`config.mk`:
```
export PLATFORM = asap7
export DESIGN_NAME = issue_queue_flat
export DESIGN_NICKNAME = d
export VERILOG_FILES = /design/src/rtl/issue_queue_pkg.sv /design/src/rtl/issue_queue_if.sv /design/src/rtl/issue_queue_scoreboard.sv /design/src/rtl/issue_queue.sv /design/src/flat_wrapper.sv
export SDC_FILE = /design/constraint.sdc
export NUM_CORES = 2
export LEC_CHECK = 0
export BUFFER_PORTS_ARGS = -buffer_cell BUFx3_ASAP7_75t_R
export CAP_MARGIN = 20
export CORE_MARGIN = 1
export CORE_UTILIZATION = 45
export CORNER = BC
export DETAILED_ROUTE_END_ITERATION = 16
export SLEW_MARGIN = 20
export SYNTH_ARGS = -nofsm -noshare
export SYNTH_HDL_FRONTEND = slang
export SYNTH_SLANG_ARGS = --single-unit
```
`constraint.sdc`:
```
# times in ps, capacitances in fF
create_clock -name clk -period 1310 [get_ports clk]
set_input_delay 65.5 -clock clk [delete_from_list [all_inputs] [get_ports clk]]
set_output_delay 65.5 -clock clk [all_outputs]
set_load 5 [all_outputs]
```
`src/rtl/issue_queue_pkg.sv`:
```
// Shared types and constants for the dual-issue queue.
// Uop type field, regmask bit positions and the queued entry layout.
package issue_queue_pkg;

    localparam int WIDTH_UOP   = 8;
    localparam int UOP_TYPE_LO = 0;
    localparam int UOP_TYPE_HI = 2;
    localparam int ISSUE_DEPTH = 8;

    localparam logic [2:0] ITYPE_IDX_ALU = 3'd0;

    localparam int REGMASK_USE_RJ = 0;
    localparam int REGMASK_USE_RK = 1;
    localparam int REGMASK_WR_RD  = 2;

    typedef struct packed {
        logic [WIDTH_UOP-1:0] uop;
        logic [4:0]           rd;
        logic [4:0]           rj;
        logic [4:0]           rk;
        logic [31:0]          pc;
        logic [31:0]          pc_next;
        logic [31:0]          imm;
        logic [5:0]           exp;
        logic [2:0]           regmask;
    } iq_entry_t;

    function automatic logic is_alu(input logic [WIDTH_UOP-1:0] u);
        return u[UOP_TYPE_HI:UOP_TYPE_LO] == ITYPE_IDX_ALU;
    endfunction

endpackage

```
`src/rtl/issue_queue_if.sv`:
```
// Decode-side enqueue, write-back snoop and issue bundle signals.
// master drives decode/control inputs; slave is the queue itself.
interface issue_queue_if;
    import issue_queue_pkg::*;

    logic                 flush;
    logic                 stall;
    logic                 in_ready;

    logic                 in0_valid;
    logic [WIDTH_UOP-1:0] in0_uop;
    logic [4:0]           in0_rd, in0_rj, in0_rk;
    logic [31:0]          in0_pc, in0_pc_next, in0_imm;
    logic [5:0]           in0_exp;
    logic [2:0]           in0_regmask;

    logic                 in1_valid;
    logic [WIDTH_UOP-1:0] in1_uop;
    logic [4:0]           in1_rd, in1_rj, in1_rk;
    logic [31:0]          in1_pc, in1_pc_next, in1_imm;
    logic [5:0]           in1_exp;
    logic [2:0]           in1_regmask;

    logic                 write_en_0, write_en_1;
    logic [4:0]           write_addr_0, write_addr_1;

    logic                 eu0_en_out;
    logic [WIDTH_UOP-1:0] eu0_uop_out;
    logic [4:0]           eu0_rd_out, eu0_rj_out, eu0_rk_out;
    logic [31:0]          eu0_pc_out, eu0_pc_next_out, eu0_imm_out;
    logic [5:0]           eu0_exp_out;

    logic                 eu1_en_out;
    logic [WIDTH_UOP-1:0] eu1_uop_out;
    logic [4:0]           eu1_rd_out, eu1_rj_out, eu1_rk_out;
    logic [31:0]          eu1_pc_out, eu1_pc_next_out, eu1_imm_out;
    logic [5:0]           eu1_exp_out;

    modport master (
        output flush, stall,
        output in0_valid, in0_uop, in0_rd, in0_rj, in0_rk,
        output in0_pc, in0_pc_next, in0_imm, in0_exp, in0_regmask,
        output in1_valid, in1_uop, in1_rd, in1_rj, in1_rk,
        output in1_pc, in1_pc_next, in1_imm, in1_exp, in1_regmask,
        output write_en_0, write_en_1, write_addr_0, write_addr_1,
        input  in_ready,
        input  eu0_en_out, eu0_uop_out, eu0_rd_out, eu0_rj_out,
        input  eu0_rk_out, eu0_pc_out, eu0_pc_next_out,
        input  eu0_imm_out, eu0_exp_out,
        input  eu1_en_out, eu1_uop_out, eu1_rd_out, eu1_rj_out,
        input  eu1_rk_out, eu1_pc_out, eu1_pc_next_out,
        input  eu1_imm_out, eu1_exp_out
    );

    modport slave (
        input  flush, stall,
        input  in0_valid, in0_uop, in0_rd, in0_rj, in0_rk,
        input  in0_pc, in0_pc_next, in0_imm, in0_exp, in0_regmask,
        input  in1_valid, in1_uop, in1_rd, in1_rj, in1_rk,
        input  in1_pc, in1_pc_next, in1_imm, in1_exp, in1_regmask,
        input  write_en_0, write_en_1, write_addr_0, write_addr_1,
        output in_ready,
        output eu0_en_out, eu0_uop_out, eu0_rd_out, eu0_rj_out,
        output eu0_rk_out, eu0_pc_out, eu0_pc_next_out,
        output eu0_imm_out, eu0_exp_out,
        output eu1_en_out, eu1_uop_out, eu1_rd_out, eu1_rj_out,
        output eu1_rk_out, eu1_pc_out, eu1_pc_next_out,
        output eu1_imm_out, eu1_exp_out
    );

endinterface

```
`src/rtl/issue_queue_scoreboard.sv`:
```
// 32-entry busy scoreboard with two set and two clear ports.
// busy_eff hides registers being written back this cycle (regfile bypass).
module issue_queue_scoreboard (
    input  logic        clk,
    input  logic        rstn,
    input  logic        flush,
    input  logic        set0_en,
    input  logic [4:0]  set0_addr,
    input  logic        set1_en,
    input  logic [4:0]  set1_addr,
    input  logic        clr0_en,
    input  logic [4:0]  clr0_addr,
    input  logic        clr1_en,
    input  logic [4:0]  clr1_addr,
    output logic [31:0] busy_eff
);

    logic [31:0] busy;
    logic [31:0] set_v;
    logic [31:0] clr_v;

    always_comb begin
        set_v = '0;
        clr_v = '0;
        if (set0_en) set_v[set0_addr] = 1'b1;
        if (set1_en) set_v[set1_addr] = 1'b1;
        if (clr0_en) clr_v[clr0_addr] = 1'b1;
        if (clr1_en) clr_v[clr1_addr] = 1'b1;
    end

    assign busy_eff = busy & ~clr_v;

    // A new producer outranks a stale write-back to the same register.
    always_ff @(posedge clk or negedge rstn) begin
        if (!rstn) begin
            busy <= '0;
        end else if (flush) begin
            busy <= '0;
        end else begin
            busy <= (busy & ~clr_v) | set_v;
        end
    end

endmodule

```
`src/rtl/issue_queue.sv`:
```
// In-order dual-issue queue between decode and register-file read.
// eu0 takes any uop; eu1 takes a hazard-free ALU uop behind eu0.
module issue_queue
    import issue_queue_pkg::*;
#(
    parameter int DEPTH = ISSUE_DEPTH
) (
    input logic          clk,
    input logic          rstn,
    issue_queue_if.slave bus
);

    localparam int PW = $clog2(DEPTH);
    localparam int CW = $clog2(DEPTH + 1);

    typedef logic [PW-1:0] ptr_t;

    iq_entry_t   q [DEPTH];
    ptr_t        head, tail;
    logic [CW-1:0] count;
    logic [31:0] busy_eff;

    iq_entry_t   in0_e, in1_e, h0, h1;
    iq_entry_t   eu0_q, eu1_q;
    ptr_t        head_p1, tail_p1;
    logic        acc, iss0, iss1, dep;
    logic [1:0]  n_enq, n_iss;
    logic        eu0_en, eu1_en;

    function automatic logic rdy(input iq_entry_t e, input logic [31:0] b);
        return (!e.regmask[REGMASK_USE_RJ] || e.rj == 5'd0 || !b[e.rj]) &&
               (!e.regmask[REGMASK_USE_RK] || e.rk == 5'd0 || !b[e.rk]) &&
               (!e.regmask[REGMASK_WR_RD]  || e.rd == 5'd0 || !b[e.rd]);
    endfunction

    assign in0_e = '{uop: bus.in0_uop, rd: bus.in0_rd, rj: bus.in0_rj,
                     rk: bus.in0_rk, pc: bus.in0_pc,
                     pc_next: bus.in0_pc_next, imm: bus.in0_imm,
                     exp: bus.in0_exp, regmask: bus.in0_regmask};
    assign in1_e = '{uop: bus.in1_uop, rd: bus.in1_rd, rj: bus.in1_rj,
                     rk: bus.in1_rk, pc: bus.in1_pc,
                     pc_next: bus.in1_pc_next, imm: bus.in1_imm,
                     exp: bus.in1_exp, regmask: bus.in1_regmask};

    assign head_p1 = head + ptr_t'(1);
    assign tail_p1 = tail + ptr_t'(1);
    assign h0 = q[head];
    assign h1 = q[head_p1];

    assign bus.in_ready = (count <= CW'(DEPTH - 2));
    assign acc = bus.in_ready && !bus.flush && bus.in0_valid;

    always_comb begin
        n_enq = 2'd0;
        if (acc) n_enq = bus.in1_valid ? 2'd2 : 2'd1;
    end

    // head+1 must not touch the register head is about to produce.
    always_comb begin
        dep = 1'b0;
        if (h0.regmask[REGMASK_WR_RD] && h0.rd != 5'd0) begin
            dep = (h1.regmask[REGMASK_USE_RJ] && h1.rj == h0.rd) ||
                  (h1.regmask[REGMASK_USE_RK] && h1.rk == h0.rd) ||
                  (h1.regmask[REGMASK_WR_RD]  && h1.rd == h0.rd);
        end
    end

    assign iss0 = (count != '0) && rdy(h0, busy_eff) &&
                  !bus.stall && !bus.flush;
    assign iss1 = iss0 && (count >= CW'(2)) && rdy(h1, busy_eff) &&
                  is_alu(h1.uop) && !dep;
    assign n_iss = iss1 ? 2'd2 : (iss0 ? 2'd1 : 2'd0);

    issue_queue_scoreboard u_sb (
        .clk       (clk),
        .rstn      (rstn),
        .flush     (bus.flush),
        .set0_en   (iss0 && h0.regmask[REGMASK_WR_RD] && h0.rd != 5'd0),
        .set0_addr (h0.rd),
        .set1_en   (iss1 && h1.regmask[REGMASK_WR_RD] && h1.rd != 5'd0),
        .set1_addr (h1.rd),
        .clr0_en   (bus.write_en_0),
        .clr0_addr (bus.write_addr_0),
        .clr1_en   (bus.write_en_1),
        .clr1_addr (bus.write_addr_1),
        .busy_eff  (busy_eff)
    );

    always_ff @(posedge clk) begin
        if (acc) begin
            q[tail] <= in0_e;
            if (bus.in1_valid) q[tail_p1] <= in1_e;
        end
    end

    always_ff @(posedge clk or negedge rstn) begin
        if (!rstn) begin
            head  <= '0;
            tail  <= '0;
            count <= '0;
        end else if (bus.flush) begin
            head  <= '0;
            tail  <= '0;
            count <= '0;
        end else begin
            head  <= head + ptr_t'(n_iss);
            tail  <= tail + ptr_t'(n_enq);
            count <= count + CW'(n_enq) - CW'(n_iss);
        end
    end

    always_ff @(posedge clk or negedge rstn) begin
        if (!rstn) begin
            eu0_en <= 1'b0;
            eu1_en <= 1'b0;
            eu0_q  <= '0;
            eu1_q  <= '0;
        end else begin
            eu0_en <= iss0;
            eu1_en <= iss1;
            if (iss0) eu0_q <= h0;
            if (iss1) eu1_q <= h1;
        end
    end

    assign bus.eu0_en_out      = eu0_en;
    assign bus.eu0_uop_out     = eu0_q.uop;
    assign bus.eu0_rd_out      = eu0_q.rd;
    assign bus.eu0_rj_out      = eu0_q.rj;
    assign bus.eu0_rk_out      = eu0_q.rk;
    assign bus.eu0_pc_out      = eu0_q.pc;
    assign bus.eu0_pc_next_out = eu0_q.pc_next;
    assign bus.eu0_imm_out     = eu0_q.imm;
    assign bus.eu0_exp_out     = eu0_q.exp;

    assign bus.eu1_en_out      = eu1_en;
    assign bus.eu1_uop_out     = eu1_q.uop;
    assign bus.eu1_rd_out      = eu1_q.rd;
    assign bus.eu1_rj_out      = eu1_q.rj;
    assign bus.eu1_rk_out      = eu1_q.rk;
    assign bus.eu1_pc_out      = eu1_q.pc;
    assign bus.eu1_pc_next_out = eu1_q.pc_next;
    assign bus.eu1_imm_out     = eu1_q.imm;
    assign bus.eu1_exp_out     = eu1_q.exp;

endmodule

```
`src/flat_wrapper.sv`:
```
// flat-port wrapper written by rule: the top's interface ports become plain ports
module issue_queue_flat import issue_queue_pkg::*;
#(
    parameter int DEPTH = ISSUE_DEPTH
)
  (clk, rstn, bus_flush, bus_stall, bus_in0_valid, bus_in0_uop, bus_in0_rd, bus_in0_rj, bus_in0_rk, bus_in0_pc, bus_in0_pc_next, bus_in0_imm, bus_in0_exp, bus_in0_regmask, bus_in1_valid, bus_in1_uop, bus_in1_rd, bus_in1_rj, bus_in1_rk, bus_in1_pc, bus_in1_pc_next, bus_in1_imm, bus_in1_exp, bus_in1_regmask, bus_write_en_0, bus_write_en_1, bus_write_addr_0, bus_write_addr_1, bus_in_ready, bus_eu0_en_out, bus_eu0_uop_out, bus_eu0_rd_out, bus_eu0_rj_out, bus_eu0_rk_out, bus_eu0_pc_out, bus_eu0_pc_next_out, bus_eu0_imm_out, bus_eu0_exp_out, bus_eu1_en_out, bus_eu1_uop_out, bus_eu1_rd_out, bus_eu1_rj_out, bus_eu1_rk_out, bus_eu1_pc_out, bus_eu1_pc_next_out, bus_eu1_imm_out, bus_eu1_exp_out);
  issue_queue_if bus_i ();
  input logic clk;
  input logic rstn;
  input wire logic [$bits(bus_i.flush)-1:0] bus_flush;
  input wire logic [$bits(bus_i.stall)-1:0] bus_stall;
  input wire logic [$bits(bus_i.in0_valid)-1:0] bus_in0_valid;
  input wire logic [$bits(bus_i.in0_uop)-1:0] bus_in0_uop;
  input wire logic [$bits(bus_i.in0_rd)-1:0] bus_in0_rd;
  input wire logic [$bits(bus_i.in0_rj)-1:0] bus_in0_rj;
  input wire logic [$bits(bus_i.in0_rk)-1:0] bus_in0_rk;
  input wire logic [$bits(bus_i.in0_pc)-1:0] bus_in0_pc;
  input wire logic [$bits(bus_i.in0_pc_next)-1:0] bus_in0_pc_next;
  input wire logic [$bits(bus_i.in0_imm)-1:0] bus_in0_imm;
  input wire logic [$bits(bus_i.in0_exp)-1:0] bus_in0_exp;
  input wire logic [$bits(bus_i.in0_regmask)-1:0] bus_in0_regmask;
  input wire logic [$bits(bus_i.in1_valid)-1:0] bus_in1_valid;
  input wire logic [$bits(bus_i.in1_uop)-1:0] bus_in1_uop;
  input wire logic [$bits(bus_i.in1_rd)-1:0] bus_in1_rd;
  input wire logic [$bits(bus_i.in1_rj)-1:0] bus_in1_rj;
  input wire logic [$bits(bus_i.in1_rk)-1:0] bus_in1_rk;
  input wire logic [$bits(bus_i.in1_pc)-1:0] bus_in1_pc;
  input wire logic [$bits(bus_i.in1_pc_next)-1:0] bus_in1_pc_next;
  input wire logic [$bits(bus_i.in1_imm)-1:0] bus_in1_imm;
  input wire logic [$bits(bus_i.in1_exp)-1:0] bus_in1_exp;
  input wire logic [$bits(bus_i.in1_regmask)-1:0] bus_in1_regmask;
  input wire logic [$bits(bus_i.write_en_0)-1:0] bus_write_en_0;
  input wire logic [$bits(bus_i.write_en_1)-1:0] bus_write_en_1;
  input wire logic [$bits(bus_i.write_addr_0)-1:0] bus_write_addr_0;
  input wire logic [$bits(bus_i.write_addr_1)-1:0] bus_write_addr_1;
  output wire logic [$bits(bus_i.in_ready)-1:0] bus_in_ready;
  output wire logic [$bits(bus_i.eu0_en_out)-1:0] bus_eu0_en_out;
  output wire logic [$bits(bus_i.eu0_uop_out)-1:0] bus_eu0_uop_out;
  output wire logic [$bits(bus_i.eu0_rd_out)-1:0] bus_eu0_rd_out;
  output wire logic [$bits(bus_i.eu0_rj_out)-1:0] bus_eu0_rj_out;
  output wire logic [$bits(bus_i.eu0_rk_out)-1:0] bus_eu0_rk_out;
  output wire logic [$bits(bus_i.eu0_pc_out)-1:0] bus_eu0_pc_out;
  output wire logic [$bits(bus_i.eu0_pc_next_out)-1:0] bus_eu0_pc_next_out;
  output wire logic [$bits(bus_i.eu0_imm_out)-1:0] bus_eu0_imm_out;
  output wire logic [$bits(bus_i.eu0_exp_out)-1:0] bus_eu0_exp_out;
  output wire logic [$bits(bus_i.eu1_en_out)-1:0] bus_eu1_en_out;
  output wire logic [$bits(bus_i.eu1_uop_out)-1:0] bus_eu1_uop_out;
  output wire logic [$bits(bus_i.eu1_rd_out)-1:0] bus_eu1_rd_out;
  output wire logic [$bits(bus_i.eu1_rj_out)-1:0] bus_eu1_rj_out;
  output wire logic [$bits(bus_i.eu1_rk_out)-1:0] bus_eu1_rk_out;
  output wire logic [$bits(bus_i.eu1_pc_out)-1:0] bus_eu1_pc_out;
  output wire logic [$bits(bus_i.eu1_pc_next_out)-1:0] bus_eu1_pc_next_out;
  output wire logic [$bits(bus_i.eu1_imm_out)-1:0] bus_eu1_imm_out;
  output wire logic [$bits(bus_i.eu1_exp_out)-1:0] bus_eu1_exp_out;
  assign bus_i.flush = bus_flush;
  assign bus_i.stall = bus_stall;
  assign bus_i.in0_valid = bus_in0_valid;
  assign bus_i.in0_uop = bus_in0_uop;
  assign bus_i.in0_rd = bus_in0_rd;
  assign bus_i.in0_rj = bus_in0_rj;
  assign bus_i.in0_rk = bus_in0_rk;
  assign bus_i.in0_pc = bus_in0_pc;
  assign bus_i.in0_pc_next = bus_in0_pc_next;
  assign bus_i.in0_imm = bus_in0_imm;
  assign bus_i.in0_exp = bus_in0_exp;
  assign bus_i.in0_regmask = bus_in0_regmask;
  assign bus_i.in1_valid = bus_in1_valid;
  assign bus_i.in1_uop = bus_in1_uop;
  assign bus_i.in1_rd = bus_in1_rd;
  assign bus_i.in1_rj = bus_in1_rj;
  assign bus_i.in1_rk = bus_in1_rk;
  assign bus_i.in1_pc = bus_in1_pc;
  assign bus_i.in1_pc_next = bus_in1_pc_next;
  assign bus_i.in1_imm = bus_in1_imm;
  assign bus_i.in1_exp = bus_in1_exp;
  assign bus_i.in1_regmask = bus_in1_regmask;
  assign bus_i.write_en_0 = bus_write_en_0;
  assign bus_i.write_en_1 = bus_write_en_1;
  assign bus_i.write_addr_0 = bus_write_addr_0;
  assign bus_i.write_addr_1 = bus_write_addr_1;
  assign bus_in_ready = bus_i.in_ready;
  assign bus_eu0_en_out = bus_i.eu0_en_out;
  assign bus_eu0_uop_out = bus_i.eu0_uop_out;
  assign bus_eu0_rd_out = bus_i.eu0_rd_out;
  assign bus_eu0_rj_out = bus_i.eu0_rj_out;
  assign bus_eu0_rk_out = bus_i.eu0_rk_out;
  assign bus_eu0_pc_out = bus_i.eu0_pc_out;
  assign bus_eu0_pc_next_out = bus_i.eu0_pc_next_out;
  assign bus_eu0_imm_out = bus_i.eu0_imm_out;
  assign bus_eu0_exp_out = bus_i.eu0_exp_out;
  assign bus_eu1_en_out = bus_i.eu1_en_out;
  assign bus_eu1_uop_out = bus_i.eu1_uop_out;
  assign bus_eu1_rd_out = bus_i.eu1_rd_out;
  assign bus_eu1_rj_out = bus_i.eu1_rj_out;
  assign bus_eu1_rk_out = bus_i.eu1_rk_out;
  assign bus_eu1_pc_out = bus_i.eu1_pc_out;
  assign bus_eu1_pc_next_out = bus_i.eu1_pc_next_out;
  assign bus_eu1_imm_out = bus_i.eu1_imm_out;
  assign bus_eu1_exp_out = bus_i.eu1_exp_out;
  issue_queue #(.DEPTH(DEPTH)) u_core (.clk(clk), .rstn(rstn), .bus(bus_i));
endmodule
```
`asap7_excerpts/config.mk`:
```
# From asap7/config.mk (excerpt)
# The design's config.mk overrides what is set with ?=.
export DONT_USE_CELLS          = *x1p*_ASAP7* *xp*_ASAP7*
export DONT_USE_CELLS          += SDF* ICG*
export MIN_ROUTING_LAYER       ?= M2
export MIN_CLK_ROUTING_LAYER   ?= M4
export MAX_ROUTING_LAYER       ?= M7
```
`asap7_excerpts/tech.lef`:
```
# From asap7/lef/asap7_tech_1x_201209.lef (excerpt)
LAYER M1
  TYPE ROUTING ;
  DIRECTION VERTICAL ;
  PITCH 0.036 ;
  WIDTH 0.018 ;
END M1
LAYER M2
  TYPE ROUTING ;
  DIRECTION HORIZONTAL ;
  WIDTH 0.018 ;
  PITCH 0.045 0.036 ;
END M2
LAYER M3
  TYPE ROUTING ;
  DIRECTION VERTICAL ;
  PITCH 0.036 ;
  WIDTH 0.018 ;
END M3
LAYER M4
  TYPE ROUTING ;
  DIRECTION HORIZONTAL ;
  PITCH 0.048 ;
  WIDTH 0.024 ;
END M4
LAYER M5
  TYPE ROUTING ;
  DIRECTION VERTICAL ;
  PITCH 0.048 ;
  WIDTH 0.024 ;
END M5
LAYER M6
  TYPE ROUTING ;
  DIRECTION HORIZONTAL ;
  PITCH 0.064 ;
  WIDTH 0.032 ;
END M6
LAYER M7
  TYPE ROUTING ;
  DIRECTION VERTICAL ;
  PITCH 0.064 ;
  WIDTH 0.032 ;
  TYPE ROUTING ;
  DIRECTION VERTICAL ;
END M7
# From asap7/lef/asap7sc7p5t_28_R_1x_220121a.lef (excerpt)
SITE asap7sc7p5t
  CLASS CORE ;
  SIZE 0.054 BY 0.270 ;
END asap7sc7p5t
```
`asap7_excerpts/setRC.tcl`:
```
# From asap7/setRC.tcl (excerpt)
# Resistance in kohm and capacitance in fF, per um of wire. Final timing uses extracted values instead.
set_layer_rc -layer M2 -resistance 4.62311E-02 -capacitance 1.84542E-01
set_layer_rc -layer M3 -resistance 3.63251E-02 -capacitance 1.53955E-01
set_layer_rc -layer M4 -resistance 2.03083E-02 -capacitance 1.89434E-01
set_layer_rc -layer M5 -resistance 1.93005E-02 -capacitance 1.71593E-01
set_layer_rc -layer M6 -resistance 1.18619E-02 -capacitance 1.76146E-01
set_layer_rc -layer M7 -resistance 1.25311E-02 -capacitance 1.47030E-01
set_wire_rc -signal -resistance 3.23151E-02 -capacitance 1.73323E-01
set_wire_rc -clock -resistance 5.13971E-02 -capacitance 1.44549E-01
```
`asap7_excerpts/cells.lib`:
```
/* An excerpt, not the whole library; the values are those that the flow read. Cells: for some kinds
   of gate, the type with the most total area after synthesis. Some cells of the worst setup path
   after layout are included. Some of that path's arcs have their delay table, in full. Where
   several tables fit an arc's edges, the slowest sets its delay; tables that set no delay on this
   path are left out. Further tables are examples, with their first few index points only. All files
   have the units and conditions of the first. Other cells, attributes and tables are omitted. */
/* asap7/lib/NLDM/asap7sc7p5t_AO_RVT_FF_nldm_211120.lib.gz */
library (asap7sc7p5t_AO_RVT_FF_nldm_211120) {
  delay_model : table_lookup;
  capacitive_load_unit (1,ff);
  leakage_power_unit : "1pW";
  time_unit : "1ps";
  voltage_unit : "1V";
  nom_temperature : 0;
  nom_voltage : 0.77;
  operating_conditions (PVT_0P77V_0C) {
    process : 1;
    temperature : 0;
    voltage : 0.77;
  }
  lu_table_template (delay_template_7x7_x1) {
    variable_1 : input_net_transition;
    variable_2 : total_output_net_capacitance;
  }
  cell (AO21x1_ASAP7_75t_R) {
    area : 0.08748;
    pin (Y) {
      direction : output;
      function : "(A1 * A2) + (B)";
      timing () {
        related_pin : "B";
        timing_sense : positive_unate;
        timing_type : combinational;
        when : "(!A1 * A2)";
        cell_rise (delay_template_7x7_x1) {
          index_1 ("5, 10, 20, 40, 80, 160, 320");
          index_2 ("0.72, 1.44, 2.88, 5.76, 11.52, 23.04, 46.08");
          values ( \
            "10.343, 12.4777, 16.3956, 24.0208, 39.1377, 69.298, 129.574", \
            "11.8318, 13.9384, 17.8686, 25.4949, 40.6422, 70.8095, 131.094", \
            "13.9533, 16.1035, 20.0729, 27.7224, 42.8609, 73.0289, 133.312", \
            "16.7949, 18.9545, 22.9151, 30.5959, 45.7958, 75.9679, 136.258", \
            "20.3276, 22.5761, 26.5879, 34.2678, 49.4493, 79.7124, 140.036", \
            "24.4726, 26.9243, 31.0385, 38.7229, 53.9251, 84.197, 144.622", \
            "28.6874, 31.5124, 35.9731, 43.7917, 58.9716, 89.3005, 149.705" \
          );
        }
      }
    }
    pin (A1) {
      direction : input;
      capacitance : 0.620008;
    }
    pin (A2) {
      direction : input;
      capacitance : 0.634173;
    }
    pin (B) {
      direction : input;
      capacitance : 0.634463;
    }
  }
}
/* asap7/lib/NLDM/asap7sc7p5t_INVBUF_RVT_FF_nldm_220122.lib.gz */
library (asap7sc7p5t_INVBUF_RVT_FF_nldm_211120) {
  lu_table_template (delay_template_7x7_x1) {
    variable_1 : input_net_transition;
    variable_2 : total_output_net_capacitance;
  }
  cell (BUFx2_ASAP7_75t_R) {
    area : 0.0729;
    leakage_power () {
      value : 86.9786;
    }
    pin (Y) {
      direction : output;
      function : "A";
    }
    pin (A) {
      direction : input;
      capacitance : 0.577042;
    }
  }
  cell (INVx2_ASAP7_75t_R) {
    area : 0.05832;
    pin (Y) {
      direction : output;
      function : "!A";
      timing () {
        related_pin : "A";
        timing_sense : negative_unate;
        timing_type : combinational;
        cell_rise (delay_template_7x7_x1) {
          index_1 ("5, 10, 20, 40, 80, 160, 320");
          index_2 ("1.44, 2.88, 5.76, 11.52, 23.04, 46.08, 92.16");
          values ( \
            "4.89116, 6.83512, 10.7036, 18.2808, 33.4802, 63.7118, 124.294", \
            "6.27745, 8.52927, 12.3304, 19.9639, 35.1223, 65.3697, 125.889", \
            "8.25895, 11.2629, 15.8389, 23.4689, 38.5453, 68.7406, 129.233", \
            "10.978, 14.9511, 21.1601, 30.3434, 45.7047, 75.9444, 136.188", \
            "14.7425, 20.1642, 28.4331, 40.8575, 59.4439, 89.9515, 150.031", \
            "20.3441, 27.3995, 38.5863, 55.3843, 80.322, 117.479, 178.268", \
            "28.7247, 38.2065, 52.6754, 75.2637, 109.333, 159.068, 234.122" \
          );
        }
      }
    }
    pin (A) {
      direction : input;
      capacitance : 1.32045;
    }
  }
}
/* asap7/lib/NLDM/asap7sc7p5t_OA_RVT_FF_nldm_211120.lib.gz */
library (asap7sc7p5t_OA_RVT_FF_nldm_211120) {
  cell (OA211x2_ASAP7_75t_R) {
    area : 0.11664;
    leakage_power () {
      value : 109.87;
    }
    pin (Y) {
      direction : output;
      function : "(A1 * B * C) + (A2 * B * C)";
    }
    pin (A1) {
      direction : input;
      capacitance : 0.541166;
    }
    pin (A2) {
      direction : input;
      capacitance : 0.570419;
    }
    pin (B) {
      direction : input;
      capacitance : 0.437017;
    }
    pin (C) {
      direction : input;
      capacitance : 0.447261;
    }
  }
}
/* asap7/lib/NLDM/asap7sc7p5t_SIMPLE_RVT_FF_nldm_211120.lib.gz */
library (asap7sc7p5t_SIMPLE_RVT_FF_nldm_250407) {
  cell (NAND2x1_ASAP7_75t_R) {
    area : 0.08748;
    cell_leakage_power : 73.0228;
    leakage_power () {
      value : 73.0228;
    }
    pin (Y) {
      direction : output;
      function : "(!A) + (!B)";
    }
    pin (A) {
      direction : input;
      capacitance : 1.07898;
    }
    pin (B) {
      direction : input;
      capacitance : 1.08055;
    }
  }
}
/* asap7/lib/NLDM/asap7sc7p5t_SEQ_RVT_FF_nldm_220123.lib */
library (asap7sc7p5t_SEQ_RVT_FF_nldm_220123) {
  power_lut_template (passive_power_template_7x1) {
    variable_1 : input_transition_time;
  }
  cell (DFFHQNx1_ASAP7_75t_R) {
    area : 0.2916;
    leakage_power () {
      value : 150.698;
    }
    pin (QN) {
      direction : output;
      function : "IQN";
    }
    pin (CLK) {
      direction : input;
      capacitance : 0.52201;
      internal_power () {
        when : "(!D * !QN)";
        fall_power (passive_power_template_7x1) {
          index_1 ("5, 10");
          values ( \
            "0.729938, 0.724046" \
          );
        }
      }
    }
    pin (D) {
      direction : input;
      capacitance : 0.62135;
    }
    ff (IQN,IQNN) {
      clocked_on : "CLK";
      next_state : "!D";
    }
  }
}
```
Yosys cells after proc, flatten, opt, wreduce, memory -nomap -nowiden. Memories as Yosys holds them, arrays and structs flattened. Index checks and enable logic that the tools add are counted. Widths: inputs -> output; s select.

Input bits: 274. Memory bits (writable): 1024. Output and inout bits: 253. Logic and storage cells: 153. Register bits after elaboration: 294. Memories: 1.

Reductions and logical operators: 64. $add $sub $neg: 6. Magnitude comparators: 14. Multiplexer cells: 38. Bitwise logic cells: 5. Equality and inequality tests: 3.

Memories: u_core.q (depth 8, bits a word 128, read ports 2, clocked after memory_dff 0, write ports 2, RTL line issue_queue.sv:18) `iq_entry_t q [DEPTH];`.

Operators by type and width (count): $mux 32 (5); $or 32x32->32 (3); $lt 5x6->1 const B (8); $and 32x32->32 (1); $not 32->32 (1); $bmux 1 s5 (6); $logic_not 5->1 (6); $logic_and 1x1->1 (25); $demux 1 s5 (4); $ge 5x1->1 const B (4); $mux 1 (17); $eq 5x5->1 (3); $logic_not 1->1 (15); $logic_or 1x1->1 (14); $reduce_bool 5->1 (2); $add 3x1->3 const B (2); $add 3x2->3 (2); $mux 2 (3); $mux 3 (2); $add 4x2->4 (1); $ge 4x2->1 const B (1); $le 4x3->1 const B (1); $mux 4 (1); $reduce_bool 4->1 (1); other kinds (2) (2).

Logic depth before layout (Yosys ltp).
Word-level depth: 27. Gate-level depth with buffers: 23. Mapped depth without buffers: 17.

Hierarchy. A second synthesis with hierarchy kept.

Cell total of the unflattened synthesis: 9236. Area, all modules: 1150.726 um2.

By module, submodules not included: issue_queue (sequential area each 397.917 um2, area an instance 1115.253 um2, times used 1, cells each 8981); issue_queue_scoreboard (sequential area each 12.131 um2, area an instance 35.473 um2, times used 1, cells each 255).

Worst setup path after synthesis. Ideal clock, no wire load.

Path type: reg-to-reg. Start: reg u_core.head[1]. End: reg u_core.count[2]. Path buffers: 5. Slack: 761.5 ps. Clock period less this slack: 548.5 ps. Data required time: 1295.4 ps. Library setup time: 14.6 ps. Data arrival time: 533.8 ps. Cell stages (with the launch flop): 22. Cells stage by stage: DFFASRHQNx1 -> INVx2 -> BUFx2 -> OA211x2 -> OR3x1 -> BUFx3 -> AND3x1 -> OR4x1 -> OA211x2 -> AOI22x1 -> AOI22x1 -> OR4x1 -> BUFx3 -> OR3x2 -> INVx2 -> BUFx2 -> BUFx3 -> FAx1 -> FAx1 -> XNOR2x2 -> XNOR2x2 -> AND2x2.

Cells in the longest elaborated chain, start to end: 17.

Ends and longest elaborated chain: start: declaration (RTL line issue_queue.sv:19) `ptr_t head, tail;`; start signal: assignment (RTL line issue_queue.sv:106) `head <= head + ptr_t'(n_iss);`; $mem_v2 8x128 (*); $bmux 1 s5, on equally long branches (RTL line issue_queue.sv:31, issue_queue.sv:32); $mux 1, on equally long branches (RTL line issue_queue.sv:31, issue_queue.sv:32); $logic_not 1->1, on equally long branches (RTL line issue_queue.sv:31, issue_queue.sv:32); $logic_or 1x1->1, on equally long branches (RTL line issue_queue.sv:31, issue_queue.sv:32); $logic_and 1x1->1 (RTL line issue_queue.sv:31) `return (!e.regmask[REGMASK_USE_RJ] || e.rj == 5'd0 || !b[e.rj]) &&`; $logic_and 1x1->1 (RTL line issue_queue.sv:32) `(!e.regmask[REGMASK_USE_RK] || e.rk == 5'd0 || !b[e.rk]) &&`; $logic_and 1x1->1 (2 in a row) (RTL line issue_queue.sv:68) `assign iss0 = (count != '0) && rdy(h0, busy_eff) &&`; $logic_and 1x1->1 (RTL line issue_queue.sv:69) `!bus.stall && !bus.flush;`; $logic_and 1x1->1 (3 in a row) (RTL line issue_queue.sv:70) `assign iss1 = iss0 && (count >= CW'(2)) && rdy(h1, busy_eff) &&`; $logic_and 1x1->1 (*) (RTL line issue_queue.sv:71) `is_alu(h1.uop) && !dep;`; named net u_core.iss1 (RTL line issue_queue.sv:26) `logic acc, iss0, iss1, dep;`; $mux 2 (*) (RTL line issue_queue.sv:72) `assign n_iss = iss1 ? 2'd2 : (iss0 ? 2'd1 : 2'd0);`; $sub 4x2->4 (*) (RTL line issue_queue.sv:108) `count <= count + CW'(n_enq) - CW'(n_iss);`; $mux 4 (*) (RTL line issue_queue.sv:101) `end else if (bus.flush) begin`; end signal: assignment (RTL line issue_queue.sv:108); end: declaration (RTL line issue_queue.sv:20) `logic [CW-1:0] count;`.

Mark *: on every way through the listed nets, which the timed path passes. The rest lies on a longest branch. The select of a mux whose other input is x is not followed. A chain may end at the register's enable or synchronous reset.

Final worst setup path.
Start: reg u_core.head[2]. End: reg u_core.count[2].

Cells in the longest elaborated chain, start to end: 17.

Ends and longest elaborated chain (RTL line): $mem_v2 8x128 (*); $bmux 1 s5, on equally long branches (issue_queue.sv:31, issue_queue.sv:32); $mux 1, on equally long branches (issue_queue.sv:31, issue_queue.sv:32); $logic_not 1->1, on equally long branches (issue_queue.sv:31, issue_queue.sv:32); $logic_or 1x1->1, on equally long branches (issue_queue.sv:31, issue_queue.sv:32); $logic_and 1x1->1 (issue_queue.sv:31); $logic_and 1x1->1 (issue_queue.sv:32); $logic_and 1x1->1 (2 in a row) (issue_queue.sv:68); $logic_and 1x1->1 (issue_queue.sv:69); $logic_and 1x1->1 (3 in a row) (issue_queue.sv:70); $logic_and 1x1->1 (issue_queue.sv:71); $mux 2 (*) (issue_queue.sv:72); $sub 4x2->4 (*) (issue_queue.sv:108); $mux 4 (*) (issue_queue.sv:101).

Every way passes the cells marked *; elsewhere a longest branch is shown, timed or not. The select of a mux whose other input is x is not followed.

Cells and area after synthesis, for the excerpt's cell types.
Instances and area: DFFHQNx1 (count 1024, area of all instances 298.598 um2); OA211x2 (count 1539, area of all instances 179.509 um2); NAND2x1 (count 1482, area of all instances 129.645 um2); BUFx2 (count 997, area of all instances 72.681 um2); AO21x1 (count 426, area of all instances 37.266 um2); INVx2 (count 3, area of all instances 0.175 um2); types not in the excerpt (41) (count 4347, area of all instances 478.822 um2); total (count 9818, area of all instances 1196.697 um2).

Slew, load and delay along the final worst setup path. Loads are pin plus wire capacitance. Wire resistance can move a delay away from a plain table lookup.

Path type: reg-to-reg. Launch clock arrival: 82.6 ps.

Arc by arc: DFFASRHQNx1 (pins CLK->QN, edge in and out rise->fall, wire delay to the input 0.0 ps, slew at the input 13.2 ps, fanout 1, load 1.35 fF, arc delay 42.3 ps); BUFx6f (pins A->Y, edge in and out fall->fall, wire delay to the input 0.0 ps, slew at the input 18.4 ps, fanout 126, load 124.84 fF, arc delay 32.8 ps); INVx2 (pins A->Y, edge in and out fall->rise, wire delay to the input 48.8 ps, slew at the input 188.5 ps, fanout 15, load 19.60 fF, arc delay 73.8 ps); BUFx3 (pins A->Y, edge in and out rise->rise, wire delay to the input 3.7 ps, slew at the input 111.3 ps, fanout 39, load 40.77 fF, arc delay 45.8 ps); AND2x2 (pins A->Y, edge in and out rise->rise, wire delay to the input 21.6 ps, slew at the input 115.6 ps, fanout 15, load 19.89 fF, arc delay 49.5 ps); AO32x1 (pins B1->Y, edge in and out rise->rise, wire delay to the input 4.5 ps, slew at the input 69.5 ps, fanout 2, load 2.30 fF, arc delay 34.8 ps); AO21x1 (pins B->Y, edge in and out rise->rise, wire delay to the input 0.2 ps, slew at the input 20.7 ps, fanout 11, load 11.50 fF, arc delay 39.6 ps); NAND2x1 (pins B->Y, edge in and out rise->fall, wire delay to the input 6.3 ps, slew at the input 78.6 ps, fanout 8, load 7.57 fF, arc delay 36.8 ps); OAI21x1 (pins A1->Y, edge in and out fall->rise, wire delay to the input 0.4 ps, slew at the input 53.0 ps, fanout 24, load 18.44 fF, arc delay 65.5 ps); AO31x2 (pins B->Y, edge in and out rise->rise, wire delay to the input 1.7 ps, slew at the input 121.1 ps, fanout 1, load 1.99 fF, arc delay 39.5 ps); OAI21x1 (pins B->Y, edge in and out rise->fall, wire delay to the input 0.3 ps, slew at the input 14.7 ps, fanout 3, load 2.53 fF, arc delay 12.8 ps); OR3x4 (pins C->Y, edge in and out fall->fall, wire delay to the input 0.2 ps, slew at the input 17.1 ps, fanout 82, load 96.39 fF, arc delay 78.9 ps); INVx4 (pins A->Y, edge in and out fall->rise, wire delay to the input 30.7 ps, slew at the input 173.4 ps, fanout 53, load 64.78 fF, arc delay 75.4 ps); FAx1 (pins A->SN, edge in and out rise->fall, wire delay to the input 3.0 ps, slew at the input 160.7 ps, fanout 2, load 3.08 fF, arc delay 85.4 ps); FAx1 (pins B->CON, edge in and out fall->rise, wire delay to the input 0.3 ps, slew at the input 70.9 ps, fanout 1, load 1.08 fF, arc delay 32.9 ps); XNOR2x2 (pins B->Y, edge in and out rise->fall, wire delay to the input 0.1 ps, slew at the input 40.8 ps, fanout 1, load 1.09 fF, arc delay 29.7 ps); XNOR2x2 (pins B->Y, edge in and out fall->rise, wire delay to the input 0.1 ps, slew at the input 8.7 ps, fanout 1, load 0.59 fF, arc delay 20.0 ps); AND2x2 (pins B->Y, edge in and out rise->rise, wire delay to the input 0.0 ps, slew at the input 6.6 ps, fanout 1, load 0.83 fF, arc delay 13.9 ps).

Data arrival time: 1014.2 ps. Data required time: 1375.2 ps. Slack: 361.0 ps.

==> summary.md <==
| Metric | Value |
|---|---|
| Status | completed |
| WS Path Type | flip-flop to flip-flop |
| Die H | 53.6 µm |
| Cell count after synthesis | 9818 |
| Fin. max-slew vios | 0 |
| Fin crit period | 949 ps |
| Reg clk slew, reported paths | 19 ps |
| M2 wire length | 14500 µm |
| Cells along the critical path | BUFx6f -> INVx2 -> BUFx3 -> AND2x2 -> AO32x1 -> AO21x1 -> NAND2x1 -> OAI21x1 -> AO31x2 -> OAI21x1 -> OR3x4 -> INVx4 -> FAx1 -> FAx1 -> XNOR2x2 -> XNOR2x2 -> AND2x2 |
| Final setup fails | 0 |
| Avg Inst Size Synth | 0.122 µm² |
| Detailed Route WL | 41100 µm |
| Largest family of logic cells by synthesized area | compound AO/OA/AOI/OAI gates |
| RSZ-0062 raised after global routing | false |
| First-pass iteration count of the detailed router | 6 |
| Clk_skew | 13.8 ps |
| HPWL Detailed | 23900 µm |
| Post-synthesis sequential area ratio | 34.3% |
| Final #Nets | 10500 |
| Most frequent cells after synthesis | OA211x2 (1539), NAND2x1 (1482), INVx1 (1279), DFFHQNx1 (1024), BUFx2 (997) |
| Io pins | 527 |
| Inserted Clock Buffers | 75 |
| DIE AREA | 0.00287 mm² |
| Area Growth Syn to Fin | 7.83% |
| Most common flop cell mapped by yosys | DFFHQNx1 |
| # DRC | 0 |
| Antenna viol nets, final | 0 |
| DRT iter0 DRCs | 3195 |
| XOR/XNOR Fraction of Synth Area | 0.268% |
| Crit path DAT | 1014 ps |
| Critical Path End Type | flip-flop |
| CTS tree | built |
| Area fraction in compound gates after synthesis | 36.9% |
| Largest net degree at the start of global routing | 135 |
| Via count | 102000 |
| Area of the multi-input gates | 656 µm² |
| GRT Util Overall | 16.4% |
| Cell depth of the worst setup path | 17 |
| Worst path slowest cell | FAx1 |
| Worst path buffer plus inverter count | 4 |
| Largest area contributor in the netlist | DFFHQNx1 |
| Slowest stage delay, CP | 85 ps |
| Clock Sink Count | 1318 |
| Worst reg-to-reg path cell count | 17 |
| FF+latch count, synth | 1318 |
| PwrDens | 5720 mW/mm² |
| Fraction of layout cells with a size suffix above 1 | 37.0% |
| Synth top area share | 25.0% |
| Tightest Pin Transition | 267 ps |
| CTS root buffer | BUFx16f |
| Clk buf depth | 3 |
| Setup bufs post-CTS | 0 |
| VDD IR max | 2.08 mV |
| FMAX | 1.05 GHz |
| Worst Hold Path Cells | 3 |
| Row count | 190 |
| Ant. Diodes | 0 |
| M4 routed WL | 5750 µm |
| Worst EP required | 1375 ps |
| Die width | 53.6 µm |
| Core footprint | 0.00264 mm² |
| Final Hold Viols | 0 |
| H-tree level count | 3 |
| Vias in the first global route | 84100 |
| GRT Residual Overflow | 0 |
| Global-route wire length before repair | 56700 µm |
| Startpoint types | flip-flop |
| Top-count cell post-synth | OA211x2 |
| Routability congestion estimate | 0.613 |
| Tot Pwr | 7.38 mW |
| IO buf count | 526 |
| Max-cap violation count | 0 |
| Critical Path Fanout Max | 126 |
| Synth cell types | 47 |
| Post-synth ARST share | 22.3% |
| CP delay by family, top | buffers and inverters |
| Relative slew slack | 16.7% |
| M3 WL post-DR | 19700 µm |
| Starting density of the core | 45.3% |
| Final cycle utilization of the critical path | 72.4% |
| WL per Instance | 3.78 µm |
| Simple-gate area share of the yosys netlist | 17.4% |
| Synth area leaders | DFFHQNx1 (25%), OA211x2 (15%), NAND2x1 (11%) |
| Cell Area, Synth | 0.00120 mm² |
| Clock Latency Late Sink | 87 ps |
| Worst hold path type | input port to flip-flop |
| Post-CTS sizing | 0 |
| Adder-cell share of the synthesized area | 0.0341% |
| Yosys warning count | 1 |
| Filler instances | 13700 |
| Reg area | 410 µm² |
| Vias per cell | 9.35 |
| Leak | 852 nW |
| Final TNS setup | 0 ps |
-- placed cells by master, fill, tap and decap left out, types with 157 or more instances in the layout --
master	n
BUFx3	597
DFFASRHQNx1	294
DFFHQNx1	1024
OA21x2	623
AND2x2	157
INVx1	1277
OR3x1	381
AOI21x1	560
OA211x2	1539
AO21x1	426
TIEHIx1	294
BUFx2	434
NOR2x1	157
NAND2x1	1474
AO221x1	203
-- registers in the layout (all words and copies together) (netlist names), 6 cells and up --
register / count
u_core.u_sb.busy: 32
u_core.bus.eu0_pc_out: 32
u_core.bus.eu1_pc_out: 32
u_core.bus.eu1_imm_out: 32
u_core.bus.eu1_pc_next_out: 32
u_core.bus.eu1_uop_out: 8
u_core.bus.eu0_exp_out: 6
u_core.bus.eu0_pc_next_out: 32
u_core.bus.eu0_uop_out: 8
u_core.bus.eu1_exp_out: 6
u_core.q: 1024
u_core.bus.eu0_imm_out: 32
-- power by group --
part           internal, mW  switching, mW  total [mW]  leakage, nW
logic                  1.65           1.50        3.15          634
registers              2.26          0.417        2.67          174
clock network         0.950          0.608        1.56         44.0
total                  4.86           2.52        7.38          852
-- cell families after synthesis --
logic type      count (synthesis)
simple gates                 2363
flops                        1318
buf+inv                      2316
fa+ha+maj                       2
xor+xnor                       20
compound gates               3798
other cells                     1
-- worst min-delay path, cell delays in order --
cell	delay [ps]
BUFx3	16
AO221x1	19
BUFx2	13
-- stage by stage --
| stage | hold WS, ps | util (%) | cells | instance area, µm² | setup WS, ps |
|---|---|---|---|---|---|
| floorplan | 34.7 | - | 10100 | 1210 | 762 |
| global placement | 35.5 | 45.8 | 10300 | 1210 | 430 |
| detailed placement | 35.9 | 45.8 | 10300 | 1210 | 405 |
| CTS | 0.0156 | 48.6 | 10900 | 1290 | 393 |
| global route | 8.34 | 48.8 | 10900 | 1290 | 348 |
| finish | 14.7 | 48.8 | 10900 | 1290 | 361 |
-- worst paths after layout --
check | endpoint | from | slack, ps
worst max-delay path | u_core.count[2]$_DFF_PN0_ | u_core.head[2]$_DFF_PN0_ | 361
worst min-delay path | u_core.q[2][0]$_DFFE_PP_ | bus_in0_regmask[0] | 15
worst max register to register | u_core.count[2]$_DFF_PN0_ | u_core.head[2]$_DFF_PN0_ | 361
worst min register to register | u_core.q[1][119]$_DFFE_PP_ | u_core.q[1][119]$_DFFE_PP_ | 36
max in group asynchronous | u_core.bus.eu1_imm_out[16]$_DFFE_PN0P_ | rstn | 1086
min in group asynchronous | u_core.bus.eu1_pc_next_out[20]$_DFFE_PN0P_ | rstn | 22
-- layer usage --
layer  GRT usage, %  vias up
M7                0        -
M2             39.0    56900
M3             33.7     9050
M5             2.81       12
M6                0        2
M1                -    34800
M4             4.57      878
-- final cells by class --
class,count,share of cell area (%)
Sequential cell,1318,31.8
Timing Repair Buffer,1078,7.31
Inverter,1282,4.36
Multi-Input combinational cell,6183,50.8
Clock inverter,20,0.211
Tie cell,294,0.997
Clock buffer,120,3.21
Tap cell,572,1.29
-- what timing repair did --
action | 4_1_cts | 5_1_grt
hold endpoints to repair | 698 | 0
hold buffers | 425 | 0
setup endpoints to repair | 0 | 0
Power figures use the tool's default switching activity.
